<file path="config.mk">
export PLATFORM = asap7
export DESIGN_NAME = pulse_run_ctrl
export DESIGN_NICKNAME = d
export VERILOG_FILES = /design/src/rtl/pulse_run_ctrl.sv
export SDC_FILE = /design/constraint.sdc
export NUM_CORES = 1
export LEC_CHECK = 0
export BUFFER_PORTS_ARGS = -buffer_cell BUFx2_ASAP7_75t_R
export CAP_MARGIN = 20
export CORE_MARGIN = 1
export CORE_UTILIZATION = 60
export CORNER = TC
export DETAILED_ROUTE_END_ITERATION = 8
export GPL_TIMING_DRIVEN = 0
export PLACE_DENSITY = 0.95
export SLEW_MARGIN = 20
export SYNTH_ARGS = -nofsm -noshare
export SYNTH_HDL_FRONTEND = slang
export SYNTH_SLANG_ARGS = --single-unit
</file>
<file path="constraint.sdc">
# times in ps, capacitances in fF
create_clock -name clk -period 640 [get_ports clk]
set_clock_uncertainty 5 [all_clocks]
set_input_delay 64 -clock clk [delete_from_list [all_inputs] [get_ports clk]]
set_output_delay 64 -clock clk [all_outputs]
set_load 0.5 [all_outputs]
</file>
<file path="src/rtl/pulse_run_ctrl.sv">
// Run-control gate for timebase pulses: start/pause FSM,
// DIV prescaler and limit-based tick counter.
module pulse_run_ctrl #(
   parameter int CNT_W = 16,
   parameter int DIV   = 1
) (
   input  logic             clk,
   input  logic             rst,
   input  logic             pulse,
   input  logic             start,
   input  logic             pause,
   input  logic             clear,
   input  logic             mode,
   input  logic [CNT_W-1:0] limit,
   output logic             pulse_out,
   output logic [CNT_W-1:0] count,
   output logic             wrap,
   output logic             done,
   output logic [1:0]       state
);

   if (DIV < 1) begin : g_bad_div
      $error("pulse_run_ctrl: DIV must be >= 1");
   end

   localparam int PW = (DIV > 1) ? $clog2(DIV) : 1;
   localparam logic [PW-1:0] PMAX = PW'(DIV - 1);

   typedef enum logic [1:0] {
      S_IDLE   = 2'b00,
      S_RUN    = 2'b01,
      S_PAUSED = 2'b10,
      S_DONE   = 2'b11
   } state_e;

   state_e           state_q, state_d;
   logic [PW-1:0]    pre_q, pre_d;
   logic [CNT_W-1:0] count_q, count_d;
   logic             pout_q, wrap_q, done_q;
   logic             wrap_d;

   logic             accept, tick, ev, hit;
   logic [CNT_W-1:0] cnt_n;

   always_comb begin
      accept = pulse & start & ~pause & (state_q == S_RUN);
      tick   = accept & (pre_q == PMAX);
      ev     = tick & ~clear;
      cnt_n  = count_q + 1'b1;
      hit    = (cnt_n == limit);

      state_d = state_q;
      unique case (state_q)
         S_IDLE: begin
            if (start) state_d = pause ? S_PAUSED : S_RUN;
         end
         S_RUN: begin
            if (!start)            state_d = S_IDLE;
            else if (pause)        state_d = S_PAUSED;
            else if (ev && mode && hit) state_d = S_DONE;
         end
         S_PAUSED: begin
            if (!start)      state_d = S_IDLE;
            else if (!pause) state_d = S_RUN;
         end
         S_DONE: begin
            if (!start || clear) state_d = S_IDLE;
         end
         default: state_d = S_IDLE;
      endcase

      // Prescaler only moves on accepted pulses; IDLE always holds it at 0
      pre_d = pre_q;
      if (clear || state_d == S_IDLE) pre_d = '0;
      else if (accept)                pre_d = tick ? '0 : pre_q + 1'b1;

      count_d = count_q;
      if (clear)   count_d = '0;
      else if (ev) count_d = (!mode && hit) ? '0 : cnt_n;

      wrap_d = ev & ~mode & hit;
   end

   always_ff @(posedge clk) begin
      if (!rst) begin
         state_q <= S_IDLE;
         pre_q   <= '0;
         count_q <= '0;
         pout_q  <= 1'b0;
         wrap_q  <= 1'b0;
         done_q  <= 1'b0;
      end else begin
         state_q <= state_d;
         pre_q   <= pre_d;
         count_q <= count_d;
         pout_q  <= ev;
         wrap_q  <= wrap_d;
         done_q  <= (state_d == S_DONE);
      end
   end

   assign pulse_out = pout_q;
   assign count     = count_q;
   assign wrap      = wrap_q;
   assign done      = done_q;
   assign state     = state_q;

endmodule

</file>
<file path="asap7_excerpts/config.mk">
# From asap7/config.mk (excerpt)
# The design's config.mk overrides what is set with ?=.
export DONT_USE_CELLS          = *x1p*_ASAP7* *xp*_ASAP7*
export DONT_USE_CELLS          += SDF* ICG*
export IO_PLACER_H             ?= M4
export IO_PLACER_V             ?= M5
export MIN_ROUTING_LAYER       ?= M2
export MIN_CLK_ROUTING_LAYER   ?= M4
export MAX_ROUTING_LAYER       ?= M7
</file>
<file path="asap7_excerpts/tech.lef">
# From asap7/lef/asap7_tech_1x_201209.lef (excerpt)
LAYER M1
  TYPE ROUTING ;
  DIRECTION VERTICAL ;
  PITCH 0.036 ;
  WIDTH 0.018 ;
END M1
LAYER M2
  TYPE ROUTING ;
  DIRECTION HORIZONTAL ;
  WIDTH 0.018 ;
  PITCH 0.045 0.036 ;
END M2
LAYER M3
  TYPE ROUTING ;
  DIRECTION VERTICAL ;
  PITCH 0.036 ;
  WIDTH 0.018 ;
END M3
LAYER M4
  TYPE ROUTING ;
  DIRECTION HORIZONTAL ;
  PITCH 0.048 ;
  WIDTH 0.024 ;
END M4
LAYER M5
  TYPE ROUTING ;
  DIRECTION VERTICAL ;
  PITCH 0.048 ;
  WIDTH 0.024 ;
END M5
LAYER M6
  TYPE ROUTING ;
  DIRECTION HORIZONTAL ;
  PITCH 0.064 ;
  WIDTH 0.032 ;
END M6
LAYER M7
  TYPE ROUTING ;
  DIRECTION VERTICAL ;
  PITCH 0.064 ;
  WIDTH 0.032 ;
  TYPE ROUTING ;
  DIRECTION VERTICAL ;
END M7
# From asap7/lef/asap7sc7p5t_28_R_1x_220121a.lef (excerpt)
SITE asap7sc7p5t
  CLASS CORE ;
  SIZE 0.054 BY 0.270 ;
END asap7sc7p5t
</file>
<file path="asap7_excerpts/setRC.tcl">
# From asap7/setRC.tcl (excerpt)
# kohm/um and fF/um, for estimates until the routed wires are extracted.
set_layer_rc -layer M2 -resistance 4.62311E-02 -capacitance 1.84542E-01
set_layer_rc -layer M3 -resistance 3.63251E-02 -capacitance 1.53955E-01
set_layer_rc -layer M4 -resistance 2.03083E-02 -capacitance 1.89434E-01
set_layer_rc -layer M5 -resistance 1.93005E-02 -capacitance 1.71593E-01
set_layer_rc -layer M6 -resistance 1.18619E-02 -capacitance 1.76146E-01
set_layer_rc -layer M7 -resistance 1.25311E-02 -capacitance 1.47030E-01
set_wire_rc -signal -resistance 3.23151E-02 -capacitance 1.73323E-01
set_wire_rc -clock -resistance 5.13971E-02 -capacitance 1.44549E-01
</file>
<file path="asap7_excerpts/cells.lib">
/* Excerpt of the cell library that the flow read, with its values unchanged. Cells: for some kinds
   of gate, the type with the most total area after synthesis of the first run. Some cells of the
   worst setup path after layout of the first run are included. Some of that path's arcs have their
   delay table, with only the index points near the path's slews and loads. Of an arc's conditions,
   only those that set its delay on the path are kept. The other tables are samples, cut to their
   first index points. All files have the units and conditions of the first. Everything else is left
   out. */
/* asap7/lib/NLDM/asap7sc7p5t_AO_RVT_TT_nldm_211120.lib.gz */
library (asap7sc7p5t_AO_RVT_TT_nldm_211120) {
  delay_model : table_lookup;
  capacitive_load_unit (1,ff);
  leakage_power_unit : "1pW";
  time_unit : "1ps";
  voltage_unit : "1V";
  nom_temperature : 25;
  nom_voltage : 0.7;
  operating_conditions (PVT_0P7V_25C) {
    process : 1;
    temperature : 25;
    voltage : 0.7;
  }
  cell (AO21x1_ASAP7_75t_R) {
    area : 0.08748;
    leakage_power () {
      value : 121.333;
    }
    pin (Y) {
      direction : output;
      function : "(A1 * A2) + (B)";
    }
    pin (A1) {
      direction : input;
      capacitance : 0.556025;
    }
    pin (A2) {
      direction : input;
      capacitance : 0.57002;
    }
    pin (B) {
      direction : input;
      capacitance : 0.570737;
    }
  }
}
/* asap7/lib/NLDM/asap7sc7p5t_INVBUF_RVT_TT_nldm_220122.lib.gz */
library (asap7sc7p5t_INVBUF_RVT_TT_nldm_211120) {
  lu_table_template (delay_template_7x7_x1) {
    variable_1 : input_net_transition;
    variable_2 : total_output_net_capacitance;
  }
  cell (BUFx6f_ASAP7_75t_R) {
    area : 0.1458;
    pin (Y) {
      direction : output;
      function : "A";
      timing () {
        related_pin : "A";
        timing_sense : positive_unate;
        timing_type : combinational;
        cell_fall (delay_template_7x7_x1) {
          index_1 ("20, 40");
          index_2 ("5.76, 11.52");
          values ( \
            "23.4789, 27.2467", \
            "29.6023, 33.501" \
          );
        }
      }
    }
    pin (A) {
      direction : input;
      capacitance : 1.20287;
    }
  }
}
/* asap7/lib/NLDM/asap7sc7p5t_SEQ_RVT_TT_nldm_220123.lib */
library (asap7sc7p5t_SEQ_RVT_TT_nldm_220123) {
  lu_table_template (delay_template_7x7) {
    variable_1 : input_net_transition;
    variable_2 : total_output_net_capacitance;
  }
  power_lut_template (passive_power_template_7x1) {
    variable_1 : input_transition_time;
  }
  cell (DFFHQNx1_ASAP7_75t_R) {
    area : 0.2916;
    leakage_power () {
      value : 229.737;
    }
    pin (QN) {
      direction : output;
      function : "IQN";
      timing () {
        related_pin : "CLK";
        timing_sense : non_unate;
        timing_type : rising_edge;
        cell_fall (delay_template_7x7) {
          index_1 ("20, 40, 80");
          index_2 ("0.72, 1.44, 2.88");
          values ( \
            "50.4067, 55.6394, 63.9543", \
            "56.0443, 61.2689, 69.5821", \
            "63.7522, 69.0054, 77.3232" \
          );
        }
      }
    }
    pin (CLK) {
      direction : input;
      capacitance : 0.474736;
      internal_power () {
        when : "(!D * !QN)";
        fall_power (passive_power_template_7x1) {
          index_1 ("5, 10, 20");
          values ( \
            "0.573837, 0.570405, 0.564506" \
          );
        }
      }
    }
    pin (D) {
      direction : input;
      capacitance : 0.558822;
    }
    ff (IQN,IQNN) {
      clocked_on : "CLK";
      next_state : "!D";
    }
  }
}
/* asap7/lib/NLDM/asap7sc7p5t_SIMPLE_RVT_TT_nldm_211120.lib.gz */
library (asap7sc7p5t_SIMPLE_RVT_TT_nldm_211120) {
  lu_table_template (delay_template_7x7_x1) {
    variable_1 : input_net_transition;
    variable_2 : total_output_net_capacitance;
  }
  cell (AND5x2_ASAP7_75t_R) {
    area : 0.2916;
    pin (Y) {
      direction : output;
      function : "(A * B * C * D * E)";
      timing () {
        related_pin : "E";
        timing_sense : positive_unate;
        timing_type : combinational;
        cell_fall (delay_template_7x7_x1) {
          index_1 ("10, 20");
          index_2 ("5.76, 11.52");
          values ( \
            "37.8645, 48.0414", \
            "41.3884, 51.5663" \
          );
        }
      }
    }
    pin (A) {
      direction : input;
      capacitance : 0.997415;
    }
    pin (B) {
      direction : input;
      capacitance : 0.948971;
    }
    pin (C) {
      direction : input;
      capacitance : 0.977818;
    }
    pin (D) {
      direction : input;
      capacitance : 0.947618;
    }
    pin (E) {
      direction : input;
      capacitance : 0.934934;
    }
  }
  cell (OR3x1_ASAP7_75t_R) {
    area : 0.08748;
    leakage_power () {
      value : 98.7865;
    }
    pin (Y) {
      direction : output;
      function : "(A) + (B) + (C)";
    }
    pin (A) {
      direction : input;
      capacitance : 0.591509;
    }
    pin (B) {
      direction : input;
      capacitance : 0.553062;
    }
    pin (C) {
      direction : input;
      capacitance : 0.553348;
    }
  }
  cell (OR4x1_ASAP7_75t_R) {
    area : 0.10206;
    pin (Y) {
      direction : output;
      function : "(A) + (B) + (C) + (D)";
      timing () {
        related_pin : "A";
        timing_sense : positive_unate;
        timing_type : combinational;
        cell_fall (delay_template_7x7_x1) {
          index_1 ("10, 20, 40");
          index_2 ("0.72, 1.44");
          values ( \
            "32.5444, 36.6141", \
            "34.8746, 38.9533", \
            "40.6072, 44.657" \
          );
        }
      }
    }
    pin (A) {
      direction : input;
      capacitance : 0.596175;
    }
    pin (B) {
      direction : input;
      capacitance : 0.551855;
    }
    pin (C) {
      direction : input;
      capacitance : 0.547777;
    }
    pin (D) {
      direction : input;
      capacitance : 0.567232;
    }
  }
  cell (XNOR2x1_ASAP7_75t_R) {
    area : 0.17496;
    pin (Y) {
      direction : output;
      function : "(A * B) + (!A * !B)";
      timing () {
        related_pin : "A";
        timing_sense : positive_unate;
        timing_type : combinational;
        when : "B";
        cell_fall (delay_template_7x7_x1) {
          index_1 ("20, 40");
          index_2 ("0.72, 1.44");
          values ( \
            "22.6639, 24.9484", \
            "27.9816, 30.2574" \
          );
        }
      }
    }
    pin (A) {
      direction : input;
      capacitance : 1.51956;
    }
    pin (B) {
      direction : input;
      capacitance : 1.51635;
    }
  }
  cell (XNOR2x2_ASAP7_75t_R) {
    area : 0.16038;
    leakage_power () {
      value : 236.537;
    }
    pin (Y) {
      direction : output;
      function : "(A * B) + (!A * !B)";
    }
    pin (A) {
      direction : input;
      capacitance : 0.972655;
    }
    pin (B) {
      direction : input;
      capacitance : 0.940348;
    }
  }
}
</file>
# After elaboration in Yosys (flattened, before gate mapping)
# Index checks and enable logic that the tools add are counted.
# totals
reg_bits	22
output_inout_bits	21
# classes
n_addsub	2
eq_ne	5
n_mux	11
n_bitwise	12
n_reduce_logical	11
# op_table
operator	n
$add 16x1->16 const B	1
$eq 16x16->1	1
$mux 16	1
$mux 2	8
$pmux 2 s4	1
$and 1x1->1	7
$eq 2x2->1 const B	3
$not 1->1	5
$logic_not 2->1	2
$reduce_or 2->1	2
$logic_and 1x1->1	3
$eq 2x1->1 const B	1
$logic_not 1->1	2
$logic_or 1x1->1	2
$add 1x1->1 const B	1
$mux 1	1

# Longest topological paths before layout
# Gate-level depths: netlist of the first run.
# logic_depth
ltp_word	14
depth_mapped	11
mapped_depth_nobuf	7

# Worst setup path after synthesis of the first run
# OpenSTA, ideal clock, no wires.
# synth_timing
path_kind	reg-to-reg
from	register count_q[5], in the netlist count[5]
to	register count_q[11], in the netlist count[11]
arrival_ps	346.7
required_time_ps	614.9
path_slack_ps	268.2
path_stages_with_launch	11
path_buffers	3
period_less_slack_ps	371.8
cell_sequence	DFFHQNx1 OR3x1 BUFx6f OR4x1 BUFx3 OR3x1 XNOR2x1 AND5x2 BUFx6f AO22x2 NAND2x2
# synth_between
elab_chain_cells	4
# synth_lines
element	line	rtl
from (decl)	38	logic [CNT_W-1:0] count_q, count_d;
from (signal assigned)	95	count_q <= count_d;
$add 16x1->16 (*)	49	cnt_n = count_q + 1'b1;
$eq 16x16->1	50	hit = (cnt_n == limit);
$logic_and 1x1->1	79	else if (ev) count_d = (!mode && hit) ? '0 : cnt_n;
$mux 16 (*)	79	
# Mark *: on every way between the ends. The rest lies on a longest branch, timed or not.
# A chain may end at the register's enable or synchronous reset.

# Worst setup path after layout of the first run
# layout_timing
from	register count_q[1], in the netlist count[1]
to	register count_q[5], in the netlist count[5]
# The elaborated chain is that of the path after synthesis.

# Use of the excerpt's cells after synthesis of the first run
# synth_cells_by_type
cell_type	n	area_um2
DFFHQNx1	22	6.415
OR3x1	30	2.624
XNOR2x2	15	2.406
OR4x1	15	1.531
AO21x1	16	1.400
BUFx6f	3	0.437
AND5x2	1	0.292
XNOR2x1	1	0.175
other types (23)	125	11.635
all cells	228	26.915

# Cell delays on the worst setup path of the routed design of the first run
# With extracted wires. A load is pins plus wire; the timer also models wire resistance, so a delay can differ from the table's value at that load.
# layout_launch
path_kind	reg-to-reg
launch_clock_arrival_ps	50.2
# layout_path_arcs
cell_type	arc	edge_in_out	input_wire_delay_ps	in_slew_ps	output_load_fF	arc_delay_ps	t_out_ps
DFFHQNx1	CLK to QN	rise to fall	0.0	43.3	1.02	58.9	109.1
BUFx4f	A to Y	fall to fall	0.0	21.1	6.71	26.7	135.8
OR4x1	B to Y	fall to fall	1.1	17.2	3.75	50.7	187.6
OR4x1	A to Y	fall to fall	0.6	36.3	0.79	39.9	228.1
BUFx3	A to Y	fall to fall	0.1	14.5	6.54	26.4	254.5
OR3x1	C to Y	fall to fall	1.2	20.5	2.56	39.3	295.1
XNOR2x1	A to Y	fall to fall	0.3	25.3	1.28	25.8	321.2
AND5x2	E to Y	fall to fall	0.2	15.3	6.33	40.1	361.5
BUFx6f	A to Y	fall to fall	1.1	29.0	7.31	27.0	389.6
AO22x2	A1 to Y	fall to fall	0.7	14.1	1.08	28.2	418.5
AOI21x1	A2 to Y	fall to rise	0.1	10.3	0.63	11.3	429.9
# layout_path_end
arrival_ps	429.9
required_time_ps	670.2
path_slack_ps	240.2

==> flow_summary.yaml, run 1 <==
status:
  status: "finished clean"
cts:
  clk_latency_ps: 50
  holdBufCountCts: 0
  root_buffer: "BUFx2"
  cts.sinks: 22
  cts-resized-gates: 0
  cts_made_buffers: 3
  h-tree-depth: 1
  clkSlewWorstSetupHoldPaths_ps: 43
  clockBufferDepth: 2
  cts_tree: "done"
  cts_setup_buffers: 0
timing:
  maxClockFrequency_mhz: 2501
  min_period_ps: 399.8
  whs_ps: 22.28
  relSlewSlack_pct: 81.24
  fin_setup_tns_ps: 0
  drv_slew: 0
  worst_pin_slew_ps: 60.02
  timing.final.crit_share_pct: 62.47
  setup_viol: 0
  finalHoldViolCount: 0
  rsz0062_at_grt: "false"
worst_hold_path:
  min_to: "done"
  hold_class: "in2reg"
  min-delay-start: "start"
  holdPathStages: 2
final_layout:
  fin_nets: 299
  fillCellCount: 240
  drive_gt1_share_pct: 38.55
  final_cell_mix: "BUFx2, INVx1, OR3x1, DFFHQNx1, AO21x1"
  antennaDiodeCount: 0
  layout_commonest_cell: "BUFx2"
  area_growth_pct: 17.93
critical_path:
  r2r-end: "count[5]"
  worstPathRequired_ps: 670
  cp-end-kind: "register"
  regToRegStartpoint: "count[1]"
  r2r_cells: 10
  r2r_slack_ps: 240
  critPathKind: "reg2reg"
  arrival_ps: 430
  start_kind: "register"
  crit_fanout: 10
die:
  core_sq_um: 43.04
  initial_utilization_pct: 62.53
  fp-row-count: 24
  die-area_sq_um: 75.64
  boundaryPins: 44
  dieHeight_um: 8.697
  fp.dieW_um: 8.697
place:
  portBuffers: 43
  gp_congestion: 0.5043
  dp_hpwl_um: 438.1
global_route:
  grt_max_degree: 14
  globalRoute.totalOverflow: 0
  grt_pass1_vias: 2123
  grtUsageTotal_pct: 9.081
  grt_pass1_wl_um: 904
flow_run:
  cap_violations: 0
yosys:
  avgSynthCellArea_sq_um: 0.1180
  netlist_area_sq_um: 26.92
  ys_seq_area_share_pct: 23.84
  syn_nets: 251
  ys.warnings.count: 1
  syn_inst: 228
  ys_seq_elements: 22
  ys_types: 31
detailed_routing:
  dr_total_vias: 2234
  routed_wl_um: 559
  drc: 0
  drt_pass1_iterations: 3
  first_iter_violations: 26
  ant_nets: 0
  via_per_inst: 6.916
  wl_per_cell_um: 1.731
power:
  p_leak_nw: 29.35
  vdd_drop_max_v: 0.0007849
  powerDensity_nw_per_um2: 2253
==> stage by stage <==
step | cells | cell area [sq um] | total power, mW | setup slack, ps | util [%]
after CTS | 323 | 31.74 | 0.07136 | 244.9 | 73.75
after floorplan | 228 | 26.91 | 0.04983 | 268.2 | -
after detailed placement | 319 | 31.45 | 0.05383 | 247.6 | 73.07
final | 323 | 31.74 | 0.07151 | 240.2 | 73.75
after global placement | 319 | 31.45 | 0.05369 | 246.6 | 73.07
after global routing | 323 | 31.74 | 0.07284 | 231.5 | 73.75
==> cell usage after synthesis <==
| master | count | share of area [%] |
|---|---|---|
| XNOR2x1 | 1 | 0.65 |
| AO22x1 | 8 | 3.9 |
| OR3x1 | 30 | 9.8 |
| AOI22x1 | 1 | 0.54 |
| XOR2x2 | 10 | 6.0 |
| OAI21x1 | 1 | 0.43 |
| AO22x2 | 4 | 2.2 |
| OA211x2 | 1 | 0.43 |
| INVx1 | 31 | 5.0 |
| NAND2x2 | 3 | 1.6 |
| BUFx6f | 3 | 1.6 |
| AND5x1 | 2 | 0.87 |
| OR5x1 | 3 | 1.3 |
| AO32x1 | 1 | 0.43 |
| AND4x1 | 5 | 1.9 |
| BUFx2 | 9 | 2.4 |
| BUFx4f | 2 | 0.87 |
| AND5x2 | 1 | 1.1 |
| AO21x1 | 16 | 5.2 |
| AND4x2 | 1 | 0.43 |
| AND3x1 | 6 | 2.0 |
| NOR2x1 | 6 | 2.0 |
| DFFHQNx1 | 22 | 24 |
| AOI21x1 | 8 | 3.5 |
| XNOR2x2 | 15 | 8.9 |
| OA21x2 | 1 | 0.38 |
| AND2x2 | 2 | 0.65 |
| BUFx3 | 3 | 0.98 |
| OR4x1 | 15 | 5.7 |
| OR2x2 | 4 | 1.3 |
| NAND2x1 | 13 | 4.2 |
==> cell families after synthesis <==
kind of cell,synth area share [%]
flip-flops,23.84
AND/OR/NAND/NOR,32.72
buffers and inverters,10.94
XOR/XNOR,15.55
AO/OA/AOI/OAI,16.96
==> worst max-delay path, stage by stage (launching register included) <==
cell and delay (ps):
DFFHQNx1 59, BUFx4f 27, OR4x1 51, OR4x1 40, BUFx3 26, OR3x1 39, XNOR2x1 26, AND5x2 40
BUFx6f 27, AO22x2 28, AOI21x1 11
==> power breakdown <==
group / internal, mW / leakage (nW) / switching, mW
clock network: 0.00555 / 0.281 / 0.0139
logic: 0.00618 / 24.3 / 0.00523
registers: 0.0405 / 4.82 / 0.000123
total: 0.0522 / 29.4 / 0.0193
==> how the worst max path moves through the flow <==
stage	to	slack, ps	startpoint	depth (start not counted)
after CTS	count[5]	245	count[1]	10
after detailed placement	count[7]	248	count[5]	10
after global placement	count[7]	247	count[5]	10
after global routing	count[5]	232	count[1]	10
after floorplan	count[11]	268	count[5]	10
final	count[5]	240	count[1]	10
==> metal layers <==
metal / vias up / GRT usage (%) / wire length (um)
M1: 880 / - / -
M2: 1175 / 18.60 / 199
M3: 153 / 20.11 / 283
M4: 26 / 2.053 / 56
M5: 0 / 2.771 / 20
M6: 0 / 0 / 0
M7: - / 0 / 0
==> flip-flops by register name (all words and copies together), names as in the netlist <==
name       flops
count         16
done           1
pre_q          1
pulse_out      1
state          2
wrap           1
==> final cells by class <==
class / count / area [sq um] / share of cell area, %
multi-input cells: 158 / 17.55 / 55.31
flip-flops and latches: 22 / 6.415 / 20.21
repair buffers: 43 / 3.135 / 9.876
plain buffers: 17 / 1.589 / 5.007
well taps: 48 / 1.400 / 4.410
inverters: 31 / 1.356 / 4.272
clock buffers: 3 / 0.2187 / 0.6890
clock inverters: 1 / 0.07290 / 0.2297
No activity file was read; power rests on OpenSTA's default activity.
==> run 2: changes to the inputs <==
Settings changed: ABC_AREA set to 1, CORE_UTILIZATION 60 to 57, PLACE_DENSITY 0.95 to 0.91.
Clock period 640 ps to 370 ps, I/O delays scaled along.
==> flow_summary.yaml, run 2 <==
yosys:
  syn_nets: 301
  synth_area_leaders: "DFFHQNx1, AOI21x1, NAND2x1"
  netlist_area_sq_um: 31.68
  yosysTopAreaCell: "DFFHQNx1"
  synth_common_cells: "INVx1, NAND2x1, AOI21x1"
  async_flop_share_pct: 0
  avgSynthCellArea_sq_um: 0.1140
  ys_types: 30
  ys.warnings.count: 1
  synth_top_area_share_pct: 20.25
  yosysMostFrequentCell: "INVx1"
  synthFlopType: "DFFHQNx1"
  syn_inst: 278
  ys_seq_elements: 22
  ys_seq_area_share_pct: 20.25
die:
  fp.dieW_um: 9.455
  dieHeight_um: 9.455
  boundaryPins: 44
  die-area_sq_um: 89.40
  initial_utilization_pct: 58.75
  fp-row-count: 27
  core_sq_um: 53.93
timing:
  relSlewSlack_pct: 73.44
  worst_pin_slew_ps: 84.99
  maxClockFrequency_mhz: 2554
  setup_ws_ps: -21.47
  timing.final.crit_share_pct: 105.8
  min_period_ps: 391.5
  fin_setup_tns_ps: -267.4
  whs_ps: 3.126
  rsz0062_at_grt: "true"
  setup_viol: 18
  drv_slew: 0
  finalHoldViolCount: 0
final_layout:
  area_growth_pct: 25.13
  drive_gt1_share_pct: 36.54
  layout_commonest_cell: "BUFx2"
  fillCellCount: 268
  largest_reg_flops: 16
  regArea_sq_um: 6.444
  multi_input_area_sq_um: 22.25
  antennaDiodeCount: 0
  final_cell_mix: "BUFx2, INVx1, NAND2x1, AOI21x1, BUFx3"
  fin_nets: 377
  stdcell_count: 407
cts:
  root_buffer: "BUFx2"
  cts_made_buffers: 3
  clkSlewWorstSetupHoldPaths_ps: 43
  clk_latency_ps: 51
  cts_tree: "done"
  clockBufferDepth: 2
  h-tree-depth: 1
  cts.sinks: 22
flow_run:
  cap_violations: 0
detailed_routing:
  drc: 0
  dr_total_vias: 2542
  ant_nets: 0
  via_per_inst: 6.246
  drt_pass1_iterations: 4
  first_iter_violations: 22
  wl_per_cell_um: 1.668
  routed_wl_um: 679
critical_path:
  critPathSlowestCell: "DFFHQNx2"
  r2r_cells: 14
  crit_fanout: 7
  cp-end-kind: "register"
  critPathKind: "reg2reg"
  max_stage_delay_ps: 81
  path_delay_family: "simple AND/OR/NAND/NOR gates"
  start_kind: "register"
  arrival_ps: 422
  cp.depth: 14
  worstPathRequired_ps: 401
  critPathBufInv: 3
  crit_chain: "NOR2x2, NAND2x2, NOR2x2, BUFx3, AOI21x1, NOR2x2, XOR2x1, NOR3x1, NAND3x2, INVx3, NAND2x2, BUFx12f, NAND2x2, AOI21x1"
worst_hold_path:
  hold_class: "in2reg"
  holdPathStages: 2
global_route:
  globalRoute.totalOverflow: 0
  grt_max_degree: 14
  grt_pass1_wl_mm: 1.089
  grtUsageTotal_pct: 9.478
  grt_pass1_vias: 2488
power:
  powerDensity_nw_per_um2: 3122
  vdd_drop_max_v: 0.001492
  p_leak_nw: 38.74
status:
  violations: "negative setup slack"
  status: "finished, violations left"
place:
  placedCellCount: 375
  portBuffers: 43
  post-place-ws_ps: -37.96
  dp_hpwl_um: 488.3
  gp_congestion: 0.5477
==> run 2: worst register-to-register path, stage by stage, from the launching register on <==
cell and delay (ps):
DFFHQNx2 81, NOR2x2 29, NAND2x2 21, NOR2x2 29
BUFx3 27, AOI21x1 15, NOR2x2 16, XOR2x1 25
NOR3x1 21, NAND3x2 25, INVx3 14, NAND2x2 20
BUFx12f 25, NAND2x2 12, AOI21x1 11
==> run 2: worst paths after layout <==
check	start	endpoint	slack, ps
min reg2reg	pre_q	pre_q	61
max	count[8]	count[9]	-21
max reg2reg	count[8]	count[9]	-21
min	start	pre_q	3
==> run 2: timing repair <==
item / in CTS / in global routing
pin swaps: 19 / 14
gates cloned: 1 / 0
hold buffers: 1 / 0
resized for setup: 6 / 3
setup buffers: 20 / 6
setup endpoints to repair: 16 / 18
hold endpoints to repair: 1 / 0
==> run 2: final cells by class <==
class	count	area share, %
repair buffers	71	14.20
clock inverters	1	0.1839
plain buffers	9	2.648
inverters	53	6.068
multi-input cells	194	56.12
well taps	54	3.972
clock buffers	3	0.5517
flip-flops and latches	22	16.26
==> run 2: per-stage QoR <==
step                total power, mW  util [%]  instance area [sq um]
finish                       0.1238     73.51                  39.64
global route                 0.1268     73.51                  39.64
CTS                          0.1236     72.29                  38.99
detailed placement          0.09317     67.48                  36.39
global placement            0.09297     67.48                  36.39
floorplan                   0.08573         -                  31.68
==> run 2: per-layer routing <==
layer / global-route usage (%) / share of wire, % / wire length [um] / up-vias
M6: 0 / 0 / 0 / 0
M5: 2.803 / 3.7 / 25 / 0
M1: - / - / - / 1017
M3: 21.79 / 53 / 363 / 153
M4: 2.498 / 9.9 / 67 / 29
M2: 18.32 / 33 / 222 / 1343
M7: 0 / 0 / 0 / -
==> run 2: kinds of logic after synthesis <==
kind of cell / Yosys count / synth area share [%]
XOR/XNOR: 9 / 4.648
flip-flops: 22 / 20.25
AND/OR/NAND/NOR: 119 / 41.42
buffers and inverters: 62 / 10.91
AO/OA/AOI/OAI: 66 / 22.78
==> run 2: report_power, final <==
| group | switching [mW] | leakage [nW] | internal (mW) |
|---|---|---|---|
| clock | 0.0240 | 0.281 | 0.00960 |
| combinational | 0.0115 | 33.5 | 0.00817 |
| sequential | 0.000260 | 4.93 | 0.0701 |
==> run 3: changes to the inputs <==
Settings changed: ABC_AREA 1 to not set, CORE_UTILIZATION 57 to 56.
==> flow_summary.yaml, run 3 (synthesized netlist as in run 1, its figures left out) <==
power:
  clkPwrFrac_pct: 26.7
  p_switching_mw: 0.03343
  p_leak_nw: 35.02
  pwr-share-seq_pct: 56.6
  intPower_mw: 0.09065
  total_power_mw: 0.1241
  p_sw_share_pct: 26.93
  powerDensity_nw_per_um2: 3649
  power_frac_comb_pct: 16.7
  vdd_drop_max_v: 0.001169
critical_path:
  max_stage_delay_ps: 60
  arrival_ps: 413
  critPathSlowestCell: "DFFHQNx1"
  cp-end-kind: "register"
  critPathBufInv: 4
  r2r-end: "count[11]"
  r2r_cells: 11
  critPathKind: "reg2reg"
  regToRegStartpoint: "count[4]"
  start_kind: "register"
  crit_fanout: 7
  path_delay_family: "simple AND/OR/NAND/NOR gates"
  crit_chain: "BUFx6f, OR3x1, BUFx6f, OR4x1, BUFx3, OR3x1, XNOR2x1, AND5x2, BUFx6f, AO22x2, NAND2x2"
  crit_top_cell: "BUFx6f"
  worstPathRequired_ps: 404
  r2r_slack_ps: -8
cts:
  clkSlewWorstSetupHoldPaths_ps: 41
  root_buffer: "BUFx2"
  clockBufferDepth: 2
  h-tree-depth: 1
  cts_tree: "done"
  cts.sinks: 22
  cts_made_buffers: 3
  clk_latency_ps: 50
worst_hold_path:
  min-delay-start: "rst"
  hold_class: "in2reg"
  holdPathStages: 3
  min_to: "state[1]"
status:
  status: "finished, violations left"
  violations: "negative setup slack"
timing:
  worst_pin_slew_ps: 65.36
  timing.final.crit_share_pct: 102.2
  maxClockFrequency_mhz: 2645
  drv_slew: 0
  whs_ps: 13.17
  rsz0062_at_grt: "true"
  setup_viol: 18
  relSlewSlack_pct: 79.58
  setup_ws_ps: -8.119
  min_period_ps: 378.1
  fin_setup_tns_ps: -63.61
  finalHoldViolCount: 0
final_layout:
  largest_reg_flops: 16
  area_growth_pct: 26.38
  final_cell_mix: "BUFx2, INVx1, OR3x1, DFFHQNx1, BUFx3"
  drive_gt1_share_pct: 45.45
  stdcell_count: 347
  layout_commonest_cell: "BUFx2"
  fin_nets: 321
  antennaDiodeCount: 0
die:
  fp.dieW_um: 8.932
  initial_utilization_pct: 58.14
  fp-row-count: 25
  core_sq_um: 46.29
  boundaryPins: 44
  die-area_sq_um: 79.78
  dieHeight_um: 8.932
detailed_routing:
  via_per_inst: 6.919
  dr_total_vias: 2401
  first_iter_violations: 29
  drc: 0
  routed_wl_um: 654
  ant_nets: 0
  wl_per_cell_um: 1.885
  drt_pass1_iterations: 2
place:
  portBuffers: 43
  dp_hpwl_um: 447.2
  gp_congestion: 0.5271
  post-place-ws_ps: -19.42
  placedCellCount: 321
flow_run:
  cap_violations: 0
global_route:
  grt_max_degree: 14
  grt_pass1_vias: 2180
  globalRoute.totalOverflow: 0
  grtUsageTotal_pct: 9.913
  grt_pass1_wl_um: 984
-- run 3: area by class of cell --
class / instances / area [sq um]
fill: 241 / 12.28
tap: 50 / 1.458
inverter: 31 / 1.356
clock buffer: 3 / 0.2187
multi-input combinational: 158 / 17.66
timing repair buffer: 67 / 5.365
buffer: 15 / 1.473
sequential: 22 / 6.415
clock inverter: 1 / 0.07290
-- run 3: routing by layer --
metal  vias up  wire length [um]  track usage [%]
M1         925                 -                -
M2        1239               209            20.91
M3         196               333            20.94
M4          41                80            2.623
M5           0                31            3.462
M6           0                 0                0
M7           -                 0                0
-- run 3: how the worst max path moves through the flow --
stage | cells after the start | end | slack, ps | start
after floorplan | 11 | count[11] | 7 | count[4]
after global placement | 9 | wrap | -17 | count[5]
after detailed placement | 10 | count[11] | -19 | count[5]
after CTS | 10 | count[5] | -8 | count[0]
after global routing | 11 | count[11] | -16 | count[4]
final | 11 | count[11] | -8 | count[4]
-- run 3: worst min-delay path, cell delays in order --
cell and delay, ps:
BUFx2 15, BUFx2 21, AND4x1 17
-- run 3: power by group through the flow --
stage / Sequential [mW] / Combinational (mW) / Clock, mW
after floorplan: 0.0735 / 0.0127 / 0
after global placement: 0.0735 / 0.0196 / 0
after CTS: 0.0702 / 0.0203 / 0.0334
after detailed placement: 0.0735 / 0.0198 / 0
after global routing: 0.0703 / 0.0213 / 0.0357
final: 0.0702 / 0.0207 / 0.0332
-- run 3: timing repair --
action                                  CTS  global route
pin swaps                                15            19
setup buffers                            12             8
gates cloned                              0             2
endpoints found under the setup margin   12            19
resized for setup                        10             3
hold buffers                              2             0
hold endpoints to repair                  4             0
-- run 3: through the flow --
step	area, sq um	util [%]
5_1_grt	34.02	73.48
6_report	34.02	73.48
2_1_floorplan	26.91	-
4_1_cts	33.33	72.00
3_3_place_gp	31.51	68.06
3_5_place_dp	31.51	68.06
